`config.mk`:
```
export PLATFORM = ihp-sg13g2
export DESIGN_NAME = ins_mem_loader
export DESIGN_NICKNAME = d
export VERILOG_FILES = /design/src/rtl/ins_mem_loader.sv
export SDC_FILE = /design/constraint.sdc
export NUM_CORES = 1
export LEC_CHECK = 0
export BUFFER_PORTS_ARGS = -buffer_cell sg13g2_buf_2
export CAP_MARGIN = 20
export CORE_MARGIN = 25
export CORE_UTILIZATION = 64
export DETAILED_ROUTE_END_ITERATION = 10
export GPL_TIMING_DRIVEN = 0
export PLACE_DENSITY_LB_ADDON = 0.25
export SETUP_SLACK_MARGIN = 0.2
export SKIP_LAST_GASP = 1
export SYNTH_ARGS = -nofsm -noshare
export SYNTH_HDL_FRONTEND = slang
export SYNTH_SLANG_ARGS = --single-unit
```
`constraint.sdc`:
```
create_clock -name CLK -period 5.2 [get_ports CLK]
set_clock_uncertainty 0.05 [all_clocks]
set_input_delay 1.04 -clock CLK [delete_from_list [all_inputs] [get_ports CLK]]
set_output_delay 1.04 -clock CLK [all_outputs]
set_load 0.01 [all_outputs]
```
`src/rtl/ins_mem_loader.sv`:
```
// ins_mem_loader: boot-time loader that assembles big-endian words from a byte
// stream, writes them to instruction memory and verifies a trailing checksum.
`default_nettype none

module ins_mem_loader #(
    parameter logic [31:0] BASE_ADDR = 32'h0000_0000,
    parameter int unsigned MAX_WORDS = 128
) (
    input  logic        CLK,
    input  logic        RST,
    input  logic        Start,
    input  logic [15:0] Len,
    input  logic [7:0]  ByteIn,
    input  logic        ByteValid,
    output logic        ByteReady,
    output logic [31:0] IAddr,
    output logic [31:0] DataIn,
    output logic        InsWr,
    output logic        CpuRST,
    output logic        Busy,
    output logic        Done,
    output logic        Err
);

    typedef enum logic [2:0] {
        S_IDLE  = 3'd0,
        S_RECV  = 3'd1,
        S_WRITE = 3'd2,
        S_CHECK = 3'd3,
        S_DONE  = 3'd4,
        S_ERR   = 3'd5
    } state_t;

    localparam logic [16:0] MAX_LEN = 17'(MAX_WORDS);

    state_t      state_q, state_d;
    logic [15:0] len_q, len_d;
    logic [15:0] idx_q, idx_d, idx_inc;
    logic [1:0]  bcnt_q, bcnt_d;
    logic [23:0] shift_q, shift_d;
    logic [31:0] sum_q, sum_d;
    logic [31:0] iaddr_q, iaddr_d;
    logic [31:0] data_q, data_d;
    logic        ready_q, ready_d;
    logic        inswr_q, inswr_d;
    logic        cpurst_q, cpurst_d;
    logic        busy_q, busy_d;
    logic        done_q, done_d;
    logic        err_q, err_d;
    logic [31:0] word;
    logic        xfer;

    always_comb begin
        state_d = state_q;
        len_d   = len_q;
        idx_d   = idx_q;
        bcnt_d  = bcnt_q;
        shift_d = shift_q;
        sum_d   = sum_q;
        iaddr_d = iaddr_q;
        data_d  = data_q;
        word    = {shift_q, ByteIn};
        idx_inc = idx_q + 16'd1;
        // ready_q mirrors the current state, so it doubles as the handshake qualifier
        xfer    = ready_q && ByteValid;

        case (state_q)
            S_IDLE, S_DONE, S_ERR: begin
                if (Start) begin
                    len_d   = Len;
                    idx_d   = 16'd0;
                    bcnt_d  = 2'd0;
                    shift_d = 24'd0;
                    sum_d   = 32'd0;
                    if ({1'b0, Len} > MAX_LEN) begin
                        state_d = S_ERR;
                    end else if (Len == 16'd0) begin
                        state_d = S_CHECK;
                    end else begin
                        state_d = S_RECV;
                    end
                end
            end
            S_RECV: begin
                if (xfer) begin
                    bcnt_d  = bcnt_q + 2'd1;
                    shift_d = {shift_q[15:0], ByteIn};
                    if (bcnt_q == 2'd3) begin
                        state_d = S_WRITE;
                        data_d  = word;
                        iaddr_d = BASE_ADDR + {14'd0, idx_q, 2'b00};
                    end
                end
            end
            S_WRITE: begin
                sum_d   = sum_q + data_q;
                idx_d   = idx_inc;
                state_d = (idx_inc == len_q) ? S_CHECK : S_RECV;
            end
            S_CHECK: begin
                if (xfer) begin
                    bcnt_d  = bcnt_q + 2'd1;
                    shift_d = {shift_q[15:0], ByteIn};
                    if (bcnt_q == 2'd3) begin
                        state_d = (word == sum_q) ? S_DONE : S_ERR;
                    end
                end
            end
            default: state_d = S_IDLE;
        endcase

        // Status outputs are registered from the next state so they track state_q exactly
        ready_d  = (state_d == S_RECV) || (state_d == S_CHECK);
        inswr_d  = (state_d == S_WRITE);
        busy_d   = (state_d == S_RECV) || (state_d == S_WRITE) || (state_d == S_CHECK);
        done_d   = (state_d == S_DONE);
        cpurst_d = (state_d == S_DONE);
        err_d    = (state_d == S_ERR);
    end

    always_ff @(posedge CLK or negedge RST) begin
        if (!RST) begin
            state_q  <= S_IDLE;
            len_q    <= 16'd0;
            idx_q    <= 16'd0;
            bcnt_q   <= 2'd0;
            shift_q  <= 24'd0;
            sum_q    <= 32'd0;
            iaddr_q  <= BASE_ADDR;
            data_q   <= 32'd0;
            ready_q  <= 1'b0;
            inswr_q  <= 1'b0;
            cpurst_q <= 1'b0;
            busy_q   <= 1'b0;
            done_q   <= 1'b0;
            err_q    <= 1'b0;
        end else begin
            state_q  <= state_d;
            len_q    <= len_d;
            idx_q    <= idx_d;
            bcnt_q   <= bcnt_d;
            shift_q  <= shift_d;
            sum_q    <= sum_d;
            iaddr_q  <= iaddr_d;
            data_q   <= data_d;
            ready_q  <= ready_d;
            inswr_q  <= inswr_d;
            cpurst_q <= cpurst_d;
            busy_q   <= busy_d;
            done_q   <= done_d;
            err_q    <= err_d;
        end
    end

    assign ByteReady = ready_q;
    assign IAddr     = iaddr_q;
    assign DataIn    = data_q;
    assign InsWr     = inswr_q;
    assign CpuRST    = cpurst_q;
    assign Busy      = busy_q;
    assign Done      = done_q;
    assign Err       = err_q;

endmodule

`default_nettype wire

```
==> results of run 1 <==
-- layout make-up --
type / count / area, sq um
clock buffers: 49 / 1500
clock inverters: 14 / 76.2
plain buffers: 112 / 1240
repair buffers: 148 / 1220
tie cells: 16 / 116
multi-input cells: 665 / 7240
flip-flops and latches: 146 / 7150
fillers: 993 / 5490
inverters: 52 / 283
-- cells in the mapped netlist (3+ instances only) --
library cell       n
sg13g2_nor3_1     17
sg13g2_buf_1      71
sg13g2_dfrbpq_1  146
sg13g2_and2_1     12
sg13g2_nor4_1     14
sg13g2_buf_2      12
sg13g2_and3_2      3
sg13g2_a21oi_2     5
sg13g2_xor2_1     43
sg13g2_nand3_1    55
sg13g2_o21ai_1   124
sg13g2_inv_1      52
sg13g2_a221oi_1    9
sg13g2_buf_4      12
sg13g2_nand4_1    14
sg13g2_nand2b_1   12
sg13g2_nor2_1     61
sg13g2_or3_1       8
sg13g2_xnor2_1    40
sg13g2_a22oi_1    17
sg13g2_a21o_1     18
sg13g2_nand3b_1    6
sg13g2_a21oi_1    36
sg13g2_nor2b_1    15
sg13g2_buf_8      15
sg13g2_and3_1      4
sg13g2_nand2_1    61
sg13g2_or2_1      11
sg13g2_mux2_1     68
-- path summary, 6_finish.rpt --
check	from	endpoint	slack, ps	cells past startpoint
setup reg to reg	idx_q[0]$_DFFE_PN0P_	state_q[1]$_DFF_PN0_	2620	19
min in group asynchronous	RST	state_q[2]$_DFF_PN0_	1050	2
hold / removal	IAddr[5]$_DFFE_PN0P_	IAddr[5]$_DFFE_PN0P_	260	1
setup / recovery	idx_q[0]$_DFFE_PN0P_	state_q[1]$_DFF_PN0_	2620	19
hold reg to reg	IAddr[5]$_DFFE_PN0P_	IAddr[5]$_DFFE_PN0P_	260	1
max in group asynchronous	RST	DataIn[3]$_DFFE_PN0P_	3460	4
-- kinds of logic after synthesis --
kind of cell           after synthesis  synth area share, %
buffers and inverters              164                 9.58
AND/OR/NAND/NOR                    303                 17.0
other                                1               0.0456
AO/OA/AOI/OAI                      211                 13.2
XOR/XNOR                            83                 7.56
multiplexers                        68                 7.75
flip-flops                         146                 44.9
-- layer usage --
layer	wire (um)	part of all wire, %
Metal3	16200	44
Metal2	17900	49
Metal4	2290	6.3
Metal5	10	0.027
-- power by group --
part / internal (mW) / total, mW / switching (mW)
sequential: 1.97 / 2.17 / 0.196
clock: 0.920 / 1.33 / 0.413
combinational: 0.544 / 1.19 / 0.644
total: 3.43 / 4.69 / 1.25
-- per-stage QoR --
| stage | cells | cell area, sq um | total power [mW] | utilization (%) |
|---|---|---|---|---|
| after detailed placement | 1139 | 17300 | 3.33 | 70.9 |
| final | 1202 | 18800 | 4.69 | 77.4 |
| after floorplan | 991 | 16000 | 2.90 | - |
| after global placement | 1072 | 16800 | 3.26 | 68.9 |
| after global routing | 1202 | 18800 | 4.87 | 77.4 |
| after CTS | 1202 | 18800 | 4.67 | 77.4 |
-- sequential cells by signal, summed over array words and instances, names as in the netlist --
| name | cells |
|---|---|
| DataIn | 32 |
| Done | 1 |
| InsWr | 1 |
| len_q | 16 |
| Busy | 1 |
| bcnt_q | 2 |
| state_q | 3 |
| shift_q | 24 |
| ByteReady | 1 |
| idx_q | 16 |
| Err | 1 |
| IAddr | 16 |
| sum_q | 32 |
==> flow_metrics.tcl, run 1 <==
set metrics [dict create \
    outcome "complete, but fails checks" \
    failed_checks "max-fanout violations" \
    grt_max_degree 17 \
    timing.slew.headroom_pct 86.5 \
    postLayoutSetupSlackWorst_ps 2620 \
    ir_drop_uv 3820 \
    seq_area_frac_synth_pct 44.9 \
    hold_path.class "reg2reg" \
    data_required_time_of_the_worst_path_ps 5390 \
    synth_top_cell_by_area "sg13g2_dfrbpq_1" \
    dr_total_vias 7806 \
    clk_transition_reported_paths_ps 20 \
    critPathBufInv 8 \
    synth.lib_cells_used.distinct 41 \
    clock.fmax_ghz 0.388 \
    fin_hold_ws_ps 263 \
    design.die.area_sq_mm 0.0432 \
    finalCriticalPeriod_ps 2580 \
    critPathArrivalTime_ps 2770 \
    clockRootBuffer "sg13g2_buf_8" \
    syn_area_sq_mm 0.0159 \
    antenna_violating_nets_post_route 0 \
    grt_use_metal4_pct 0.383 \
    clk-insertion-delay-late_ps 380 \
    dieHeight_um 208 \
    timing.critical_path.cells "buf_4 -> buf_1 -> and4_2 -> and3_2 -> buf_8 -> and3_2 -> buf_4 -> nand3_1 -> buf_4 -> nor2_2 -> and2_2 -> buf_8 -> buf_1 -> and3_2 -> buf_8 -> nand2b_1 -> o21ai_1 -> a22oi_1 -> o21ai_1" \
    endpoint_kind_of_the_worst_setup_timing_path "flop" \
    overflow 0 \
    setup_viol_count_final 0 \
    period_share_pct 49.5 \
    gp_congestion 0.515 \
    first_pass_grt_wire_length_mm 55.3 \
    most-common-layout-cells "146 x sg13g2_dfrbpq_1, 138 x sg13g2_buf_1, 124 x sg13g2_o21ai_1" \
    clock_sink_count 146 \
    initial_utilization_pct 65.5 \
    synth_top_flop_cell "sg13g2_dfrbpq_1" \
    ys_ff_latch 146 \
    grt_setup_unrepaired "false" \
    detail_route.drc_violations 0 \
    worst_path_max_delay_cell "sg13g2_and4_2" \
    drive_gt1_share_pct 15.7 \
    grt_pass1_vias 7688 \
    yosysWarnings 1 \
    detail_route.wirelength_mm 36.4 \
    finish.net_count 1218 \
    cts_tree "done" \
    num_io_pins 98 \
    grt_busiest_layer "Metal2" \
    critPathMaxStageDelay_ps 230 \
    num_rows 41 \
    timing.final.max_slew_violations 0 \
    synthToLayoutAreaGrowth_pct 18.3 \
    synth_largest_type_area_fraction_pct 44.9 \
    use_metal3_pct 18.0 \
    post-cts-setup-buffers 0 \
    cts-hold-fix-buffers 0 \
    place_ws_ps 2560 \
    critical-path-top-delay-family "simple AND/OR/NAND/NOR gates" \
    grt_usage_pct 11.4 \
    critical_path_fanout_max 8 \
    final_common_cell "sg13g2_dfrbpq_1" \
    start_kind "flop" \
    cts.htree.levels 5 \
    design.core.area_sq_mm 0.0243 \
    die_w_um 208 \
    wl_per_cell_um 30.3 \
    path_class "reg2reg" \
    finalSetupTns_ps 0 \
    leakage_nw 493 \
    synth.avg_cell_area_sq_um 16.3 \
    post_cts_resized 0 \
    max_slew.worst_pin.slew_ps 339 \
    dp.final_hpwl_mm 27.4 \
    diodes 0 \
    port_buffers 81 \
    netlist_top_cells_area "sg13g2_dfrbpq_1 45%, sg13g2_mux2_1 7.7%, sg13g2_o21ai_1 7.1%" \
    detailedRoute.firstPassIterationCount 5 \
    cts_max_path_buffers 3 \
    use_metal2_pct 28.2 \
    max-cap-violations 0 \
    hold_viol 0 \
    cts-buffers-inserted 49 \
    tap_cells 0 \
    drt-initial-drc-count 519 \
    via_per_inst 6.49 \
    grt_antenna_before_repair 0 \
    drv_fanout 1 \
    post_synth_inst_count 976 \
    pwr_density_cell_mw_per_mm2 249 \
]
(Power assumes the default switching activity.)
==> run 2, diff against run 1 <==
- ABC_AREA: default -> 1
- CORE_UTILIZATION: 64 -> 53
- clock period: 5.2 -> 2.1 ns (I/O delays scaled with it)
==> run 2 against run 1 <==
  * Clock-buffer cell count unchanged
  * The run ends with max-fanout violations, negative setup slack unresolved
  * Largest cell class is now sequential cells
  * Highest routed layer unchanged
  * Fmax decreased by 18%
  * Combinational power increased by 100%
  * Global-route usage increased by 0.37 points
  * Clock power increased to 2.5 times the previous value
  * Synthesized cell count increased by 0.82%
  * Synthesized area decreased by 9.1%
  * Flip-flop and latch count unchanged
  * Via count increased by 15%
==> flow_metrics.tcl, run 2 <==
set metrics [dict create \
    outcome "complete, but fails checks" \
    failed_checks "max-fanout violations, negative setup slack" \
    clockRootBuffer "sg13g2_buf_8" \
    syn_area_sq_mm 0.0145 \
    p_sw_share_pct 26.9 \
    detail_route.wirelength_mm 42.3 \
    synth.lib_cells_used.distinct 30 \
    dr_total_vias 9002 \
    max-cap-violations 0 \
    detailedRoute.firstPassIterationCount 5 \
    ir_drop_uv 19800 \
    synth_largest_type_area_fraction_pct 49.4 \
    overflow 0 \
    postLayoutSetupSlackWorst_ps -1040 \
    clk_transition_reported_paths_ps 30 \
    cts-hold-fix-buffers 0 \
    drv_fanout 1 \
    min_from "Len[12]" \
    pwr_density_cell_mw_per_mm2 551 \
    path_class "reg2reg" \
    design.core.area_sq_mm 0.0268 \
    cts-buffers-inserted 49 \
    antenna_violating_nets_post_route 0 \
    hold_path.class "in2reg" \
    detail_route.drc_violations 0 \
    power_spent_charging_and_discharging_nets_mw 2.94 \
    setup_viol_count_final 24 \
    port_buffers 81 \
    hold_viol 0 \
    whs_path_depth 3 \
    tap_cells 0 \
    synth.avg_cell_area_sq_um 14.7 \
    design.die.area_sq_mm 0.0463 \
    die_w_um 215 \
    share_clk_of_total_power_pct 30.7 \
    max_slew.worst_pin.slew_ps 348 \
    grt_antenna_before_repair 0 \
    timing.slew.headroom_pct 86.1 \
    clock_sink_count 146 \
    critPathMaxStageDelay_ps 200 \
    num_io_pins 98 \
    critPathArrivalTime_ps 3320 \
    synth_top_flop_cell "sg13g2_dfrbpq_1" \
    num_rows 43 \
    first_pass_grt_wire_length_mm 61.3 \
    cts_max_path_buffers 3 \
    finish.net_count 1513 \
    drive_gt1_share_pct 20.8 \
    diodes 0 \
    internal_power_mw 7.97 \
    yosysWarnings 1 \
    initial_utilization_pct 54.1 \
    combinationalPowerShare_pct 22.0 \
    clock.fmax_ghz 0.319 \
    worst_path_most_repeated_cell "sg13g2_buf_1" \
    final_core_util_pct 74.0 \
    synth_top_cell_by_area "sg13g2_dfrbpq_1" \
    min_to "len_q[12]$_DFFE_PN0P_" \
    period_share_pct 149 \
    worst_r2r_startpoint "sum_q[1]$_DFFE_PN0P_" \
    grt_max_degree 17 \
    data_required_time_of_the_worst_path_ps 2280 \
    grt_usage_pct 11.7 \
    yosys.cell_count.top_type "sg13g2_nand2_1" \
    seq_area_frac_synth_pct 49.4 \
    synth.top_cells.by_count "160 x sg13g2_nand2_1, 146 x sg13g2_dfrbpq_1, 130 x sg13g2_inv_1" \
    leakage_nw 590 \
    timing.reg2reg.worst_path_depth 37 \
    critical_path_fanout_max 3 \
    worst_path_max_delay_cell "sg13g2_dfrbpq_2" \
    endpoint_kind_of_the_worst_setup_timing_path "flop" \
    synthToLayoutAreaGrowth_pct 36.7 \
    fin_hold_ws_ps 184 \
    grt_setup_unrepaired "true" \
    timing.final.max_slew_violations 0 \
    drt-initial-drc-count 833 \
    dieHeight_um 215 \
    start_kind "flop" \
    most-common-layout-cells "356 x sg13g2_buf_1, 148 x sg13g2_nand2_1, 140 x sg13g2_dfrbpq_1" \
    post_synth_inst_count 984 \
    r2r-end "sum_q[4]$_DFFE_PN0P_" \
    ys_ff_latch 146 \
    cts.htree.levels 5 \
    power.share.sequential_pct 47.3 \
    dp.final_hpwl_mm 26.0 \
    design_power_total_mw 10.9 \
    gp_congestion 0.494 \
    final_common_cell "sg13g2_buf_1" \
    finalCriticalPeriod_ps 3140 \
    grt_pass1_vias 8606 \
    wl_per_cell_um 28.2 \
    clk-insertion-delay-late_ps 380 \
    via_per_inst 6.01 \
    cts_tree "done" \
    reg2reg_setup_slack_ps -1040 \
    n_fill_cell 1153 \
    finalSetupTns_ps -15760 \
    netlist_top_cells_area "sg13g2_dfrbpq_1 49%, sg13g2_nand2_1 8.0%, sg13g2_o21ai_1 7.3%" \
]
[run 2: cell types whose count changed in the layout (fill, tap and decap cells not counted), sizes merged, moves of 10 or more]
cell,before,now
nor2b,15,4
xor2,43,23
buf,309,530
a21o,20,0
nand3,55,40
nor2,62,91
nor3,18,7
mux2,68,15
inv,66,169
or2,11,1
nand2,62,208
[run 2: final cells by class]
| cell class | count | area [sq um] | share of cell area [%] |
|---|---|---|---|
| Sequential cell | 146 | 7160 | 36.2 |
| Multi-Input combinational cell | 636 | 6150 | 31.1 |
| Timing Repair Buffer | 435 | 3410 | 17.3 |
| Clock buffer | 49 | 1500 | 7.60 |
| Inverter | 155 | 980 | 4.95 |
| Buffer | 46 | 390 | 1.97 |
| Tie cell | 16 | 116 | 0.587 |
| Clock inverter | 14 | 76.2 | 0.385 |
[run 2: logic make-up after synthesis]
logic type / count (synthesis) / share of synthesized area (%)
simple gates: 391 / 22.8
buf+inv: 201 / 9.16
compound gates: 173 / 11.0
flops: 146 / 49.4
xor+xnor: 57 / 5.72
mux: 15 / 1.88
other cells: 1 / 0.0501
[run 2: timing repair]
item,4_1_cts,5_1_grt
pin swaps,30,28
gates resized for setup,29,49
setup buffers,280,22
setup endpoints to repair,40,51
[run 2: worst max path at each step]
stage | from | endpoint | slack, ps | depth (start not counted)
after detailed placement | sum_q[1]$_DFFE_PN0P_ | sum_q[30]$_DFFE_PN0P_ | -650 | 33
final | sum_q[1]$_DFFE_PN0P_ | sum_q[4]$_DFFE_PN0P_ | -1040 | 37
after global routing | sum_q[1]$_DFFE_PN0P_ | sum_q[4]$_DFFE_PN0P_ | -1170 | 37
after global placement | sum_q[1]$_DFFE_PN0P_ | sum_q[30]$_DFFE_PN0P_ | -570 | 32
after floorplan | DataIn[0]$_DFFE_PN0P_ | sum_q[30]$_DFFE_PN0P_ | -240 | 33
after CTS | sum_q[0]$_DFFE_PN0P_ | sum_q[30]$_DFFE_PN0P_ | -520 | 33
[run 2: through the flow]
step / std cells / setup WS [ps] / instance area [sq um]
after global routing: 1497 / -1170 / 19800
after global placement: 1080 / -566 / 15400
final: 1497 / -1040 / 19800
after CTS: 1475 / -525 / 19500
after detailed placement: 1132 / -652 / 15800
after floorplan: 999 / -236 / 14700
[run 2: worst max-delay path: cells and delay by family, from the launching register on]
kind	cells	cell delay (ps)
flip-flops	1	200
buffers and inverters	29	2100
AND/OR/NAND/NOR	5	380
AO/OA/AOI/OAI	3	270
[run 2: power by group through the flow]
| stage | clock network [mW] | registers [mW] | logic (mW) |
|---|---|---|---|
| 2_1_floorplan | 0 | 5.11 | 1.28 |
| 3_3_place_gp | 0 | 5.16 | 1.98 |
| 3_5_place_dp | 0 | 5.16 | 2.11 |
| 4_1_cts | 3.29 | 5.13 | 2.22 |
| 5_1_grt | 3.46 | 5.22 | 2.62 |
| 6_report | 3.35 | 5.16 | 2.40 |
[run 2: per-layer routing]
layer	wire length [um]	track usage, %
Metal3	15700	15.8
Metal5	132	0
Metal2	20800	30.3
Metal4	5650	2.82
==> run 3, diff against run 2 <==
- CORE_UTILIZATION: 53 -> 54
- CTS_BUF_LIST: default -> sg13g2_buf_8
==> run 3 against run 2 <==
  * The flow still finishes with violations (max-fanout violations, negative setup slack)
  * First-iteration DRC count down 0.60%
  * Register-to-register slack better by 60 ps
  * Critical path depth unchanged
  * Worst setup slack better by 65 ps
==> flow_metrics.tcl, run 3 (synthesis gave the netlist of run 2 again) <==
set metrics [dict create \
    hold_path.class "reg2reg" \
    most-common-layout-cells "309 x sg13g2_buf_1, 145 x sg13g2_nand2_1, 140 x sg13g2_dfrbpq_1" \
    max-cap-violations 0 \
    cts_max_path_buffers 3 \
    clk_transition_reported_paths_ps 30 \
    whs_path_depth 2 \
    drv_fanout 1 \
    diodes 0 \
    drt-initial-drc-count 828 \
    outcome "complete, but fails checks" \
    path_class "reg2reg" \
    endpoint_kind_of_the_worst_setup_timing_path "flop" \
    power.share.sequential_pct 49.8 \
    data_required_time_of_the_worst_path_ps 2220 \
    cts-hold-fix-buffers 0 \
    design.core.area_sq_mm 0.0259 \
    reg2reg_setup_slack_ps -970 \
    share_clk_of_total_power_pct 25.9 \
    num_io_pins 98 \
    cts.htree.levels 5 \
    cts_tree "done" \
    wl_per_cell_um 28.1 \
    clockRootBuffer "sg13g2_buf_8" \
    combinationalPowerShare_pct 24.3 \
    p_sw_share_pct 27.6 \
    worst_path_most_repeated_cell "sg13g2_buf_1" \
    dp.final_hpwl_mm 26.0 \
    detail_route.drc_violations 0 \
    design.die.area_sq_mm 0.0457 \
    final_core_util_pct 74.0 \
    failed_checks "max-fanout violations, negative setup slack" \
    critical_path_fanout_max 3 \
    internal_power_mw 7.50 \
    pwr_density_cell_mw_per_mm2 541 \
    grt_pass1_vias 8195 \
    worst_r2r_startpoint "sum_q[1]$_DFFE_PN0P_" \
    timing.final.max_slew_violations 0 \
    overflow 0 \
    grt_setup_unrepaired "true" \
    grt_usage_pct 11.4 \
    finalCriticalPeriod_ps 3070 \
    critPathArrivalTime_ps 3190 \
    grt_max_degree 17 \
    cts-buffers-inserted 49 \
    start_kind "flop" \
    hold_viol 0 \
    n_fill_cell 1102 \
    initial_utilization_pct 55.9 \
    postLayoutSetupSlackWorst_ps -974 \
    tap_cells 0 \
    critPathMaxStageDelay_ps 190 \
    power_spent_charging_and_discharging_nets_mw 2.86 \
    detailedRoute.firstPassIterationCount 5 \
    clock_sink_count 146 \
    via_per_inst 6.02 \
    leakage_nw 567 \
    timing.reg2reg.worst_path_depth 37 \
    num_rows 42 \
    first_pass_grt_wire_length_mm 58.7 \
    gp_congestion 0.498 \
    grt_antenna_before_repair 0 \
    endpoint "sum_q[5]$_DFFE_PN0P_" \
    ir_drop_uv 9010 \
    detail_route.wirelength_mm 40.9 \
    port_buffers 81 \
    synthToLayoutAreaGrowth_pct 32.4 \
    antenna_violating_nets_post_route 0 \
    period_share_pct 146 \
    clk-insertion-delay-late_ps 310 \
    fin_hold_ws_ps 241 \
    timing.slew.headroom_pct 86.7 \
    drive_gt1_share_pct 21.8 \
    max_slew.worst_pin.slew_ps 333 \
    dr_total_vias 8745 \
    r2r-end "sum_q[5]$_DFFE_PN0P_" \
    worst_path_max_delay_cell "sg13g2_dfrbpq_2" \
    die_w_um 214 \
    setup_viol_count_final 24 \
    clock.fmax_ghz 0.325 \
    cp-startpoint "sum_q[1]$_DFFE_PN0P_" \
    dieHeight_um 214 \
    final_common_cell "sg13g2_buf_1" \
    finish.net_count 1469 \
    min_from "idx_q[2]$_DFFE_PN0P_" \
]
[run 3: changes by cell type in the layout (fill, tap and decap cells not counted), sizes merged]
cell	before	now
buf	530	486
[run 3: critical path: cells and delay by family (launching register included)]
| kind | cells | cell delay, ps |
|---|---|---|
| buffers and inverters | 28 | 2030 |
| AOI/OAI and AO/OA | 2 | 190 |
| DFF | 1 | 190 |
| and+or+nand+nor | 7 | 470 |
[run 3: per-layer routing]
layer	routed length [um]	vias to the layer above	track usage (%)
Metal3	15400	648	15.9
Metal5	103	-	0
Metal4	5220	13	1.87
Metal1	-	4148	-
Metal2	20200	3936	29.5
[run 3: what timing repair did]
action / CTS / global route
resized for setup: 31 / 54
pin swaps: 26 / 33
endpoints found under the setup margin: 40 / 50
setup buffers: 235 / 24
[run 3: metrics by stage]
step	worst slack (ps)	cell area [sq um]	total power, mW	instances	TNS, ps
6_report	-974	19200	10.4	1453	-13120
5_1_grt	-1110	19200	10.8	1453	-17530
4_1_cts	-462	18800	10.1	1429	-6740
3_5_place_dp	-610	15800	7.26	1131	-6170
3_3_place_gp	-561	15400	7.13	1080	-56240
2_1_floorplan	-236	14700	6.39	999	-752
[run 3: worst min path at each step]
stage                     slack, ps                     to
after floorplan                 220  idx_q[13]$_DFFE_PN0P_
after global placement          230  idx_q[13]$_DFFE_PN0P_
after detailed placement        230   IAddr[3]$_DFFE_PN0P_
after CTS                       230   len_q[9]$_DFFE_PN0P_
after global routing            230   len_q[8]$_DFFE_PN0P_
final                           240   idx_q[2]$_DFFE_PN0P_
[run 3: layout make-up]
class                      count  area (sq um)  share of cell area, %
buffer                        46           390                   2.04
clock buffer                  49          1160                   6.03
clock inverter                14          76.2                  0.398
inverter                     155           976                   5.09
multi-input combinational    636          6170                   32.2
sequential                   146          7160                   37.4
tie                           16           116                  0.606
timing repair buffer         391          3120                   16.3
[run 3: power groups by stage]
stage / Combinational (mW) / Sequential [mW] / Clock, mW
after floorplan: 1.28 / 5.11 / 0
after global placement: 1.98 / 5.15 / 0
after detailed placement: 2.10 / 5.16 / 0
after CTS: 2.30 / 5.13 / 2.65
after global routing: 2.73 / 5.21 / 2.81
final: 2.52 / 5.16 / 2.69
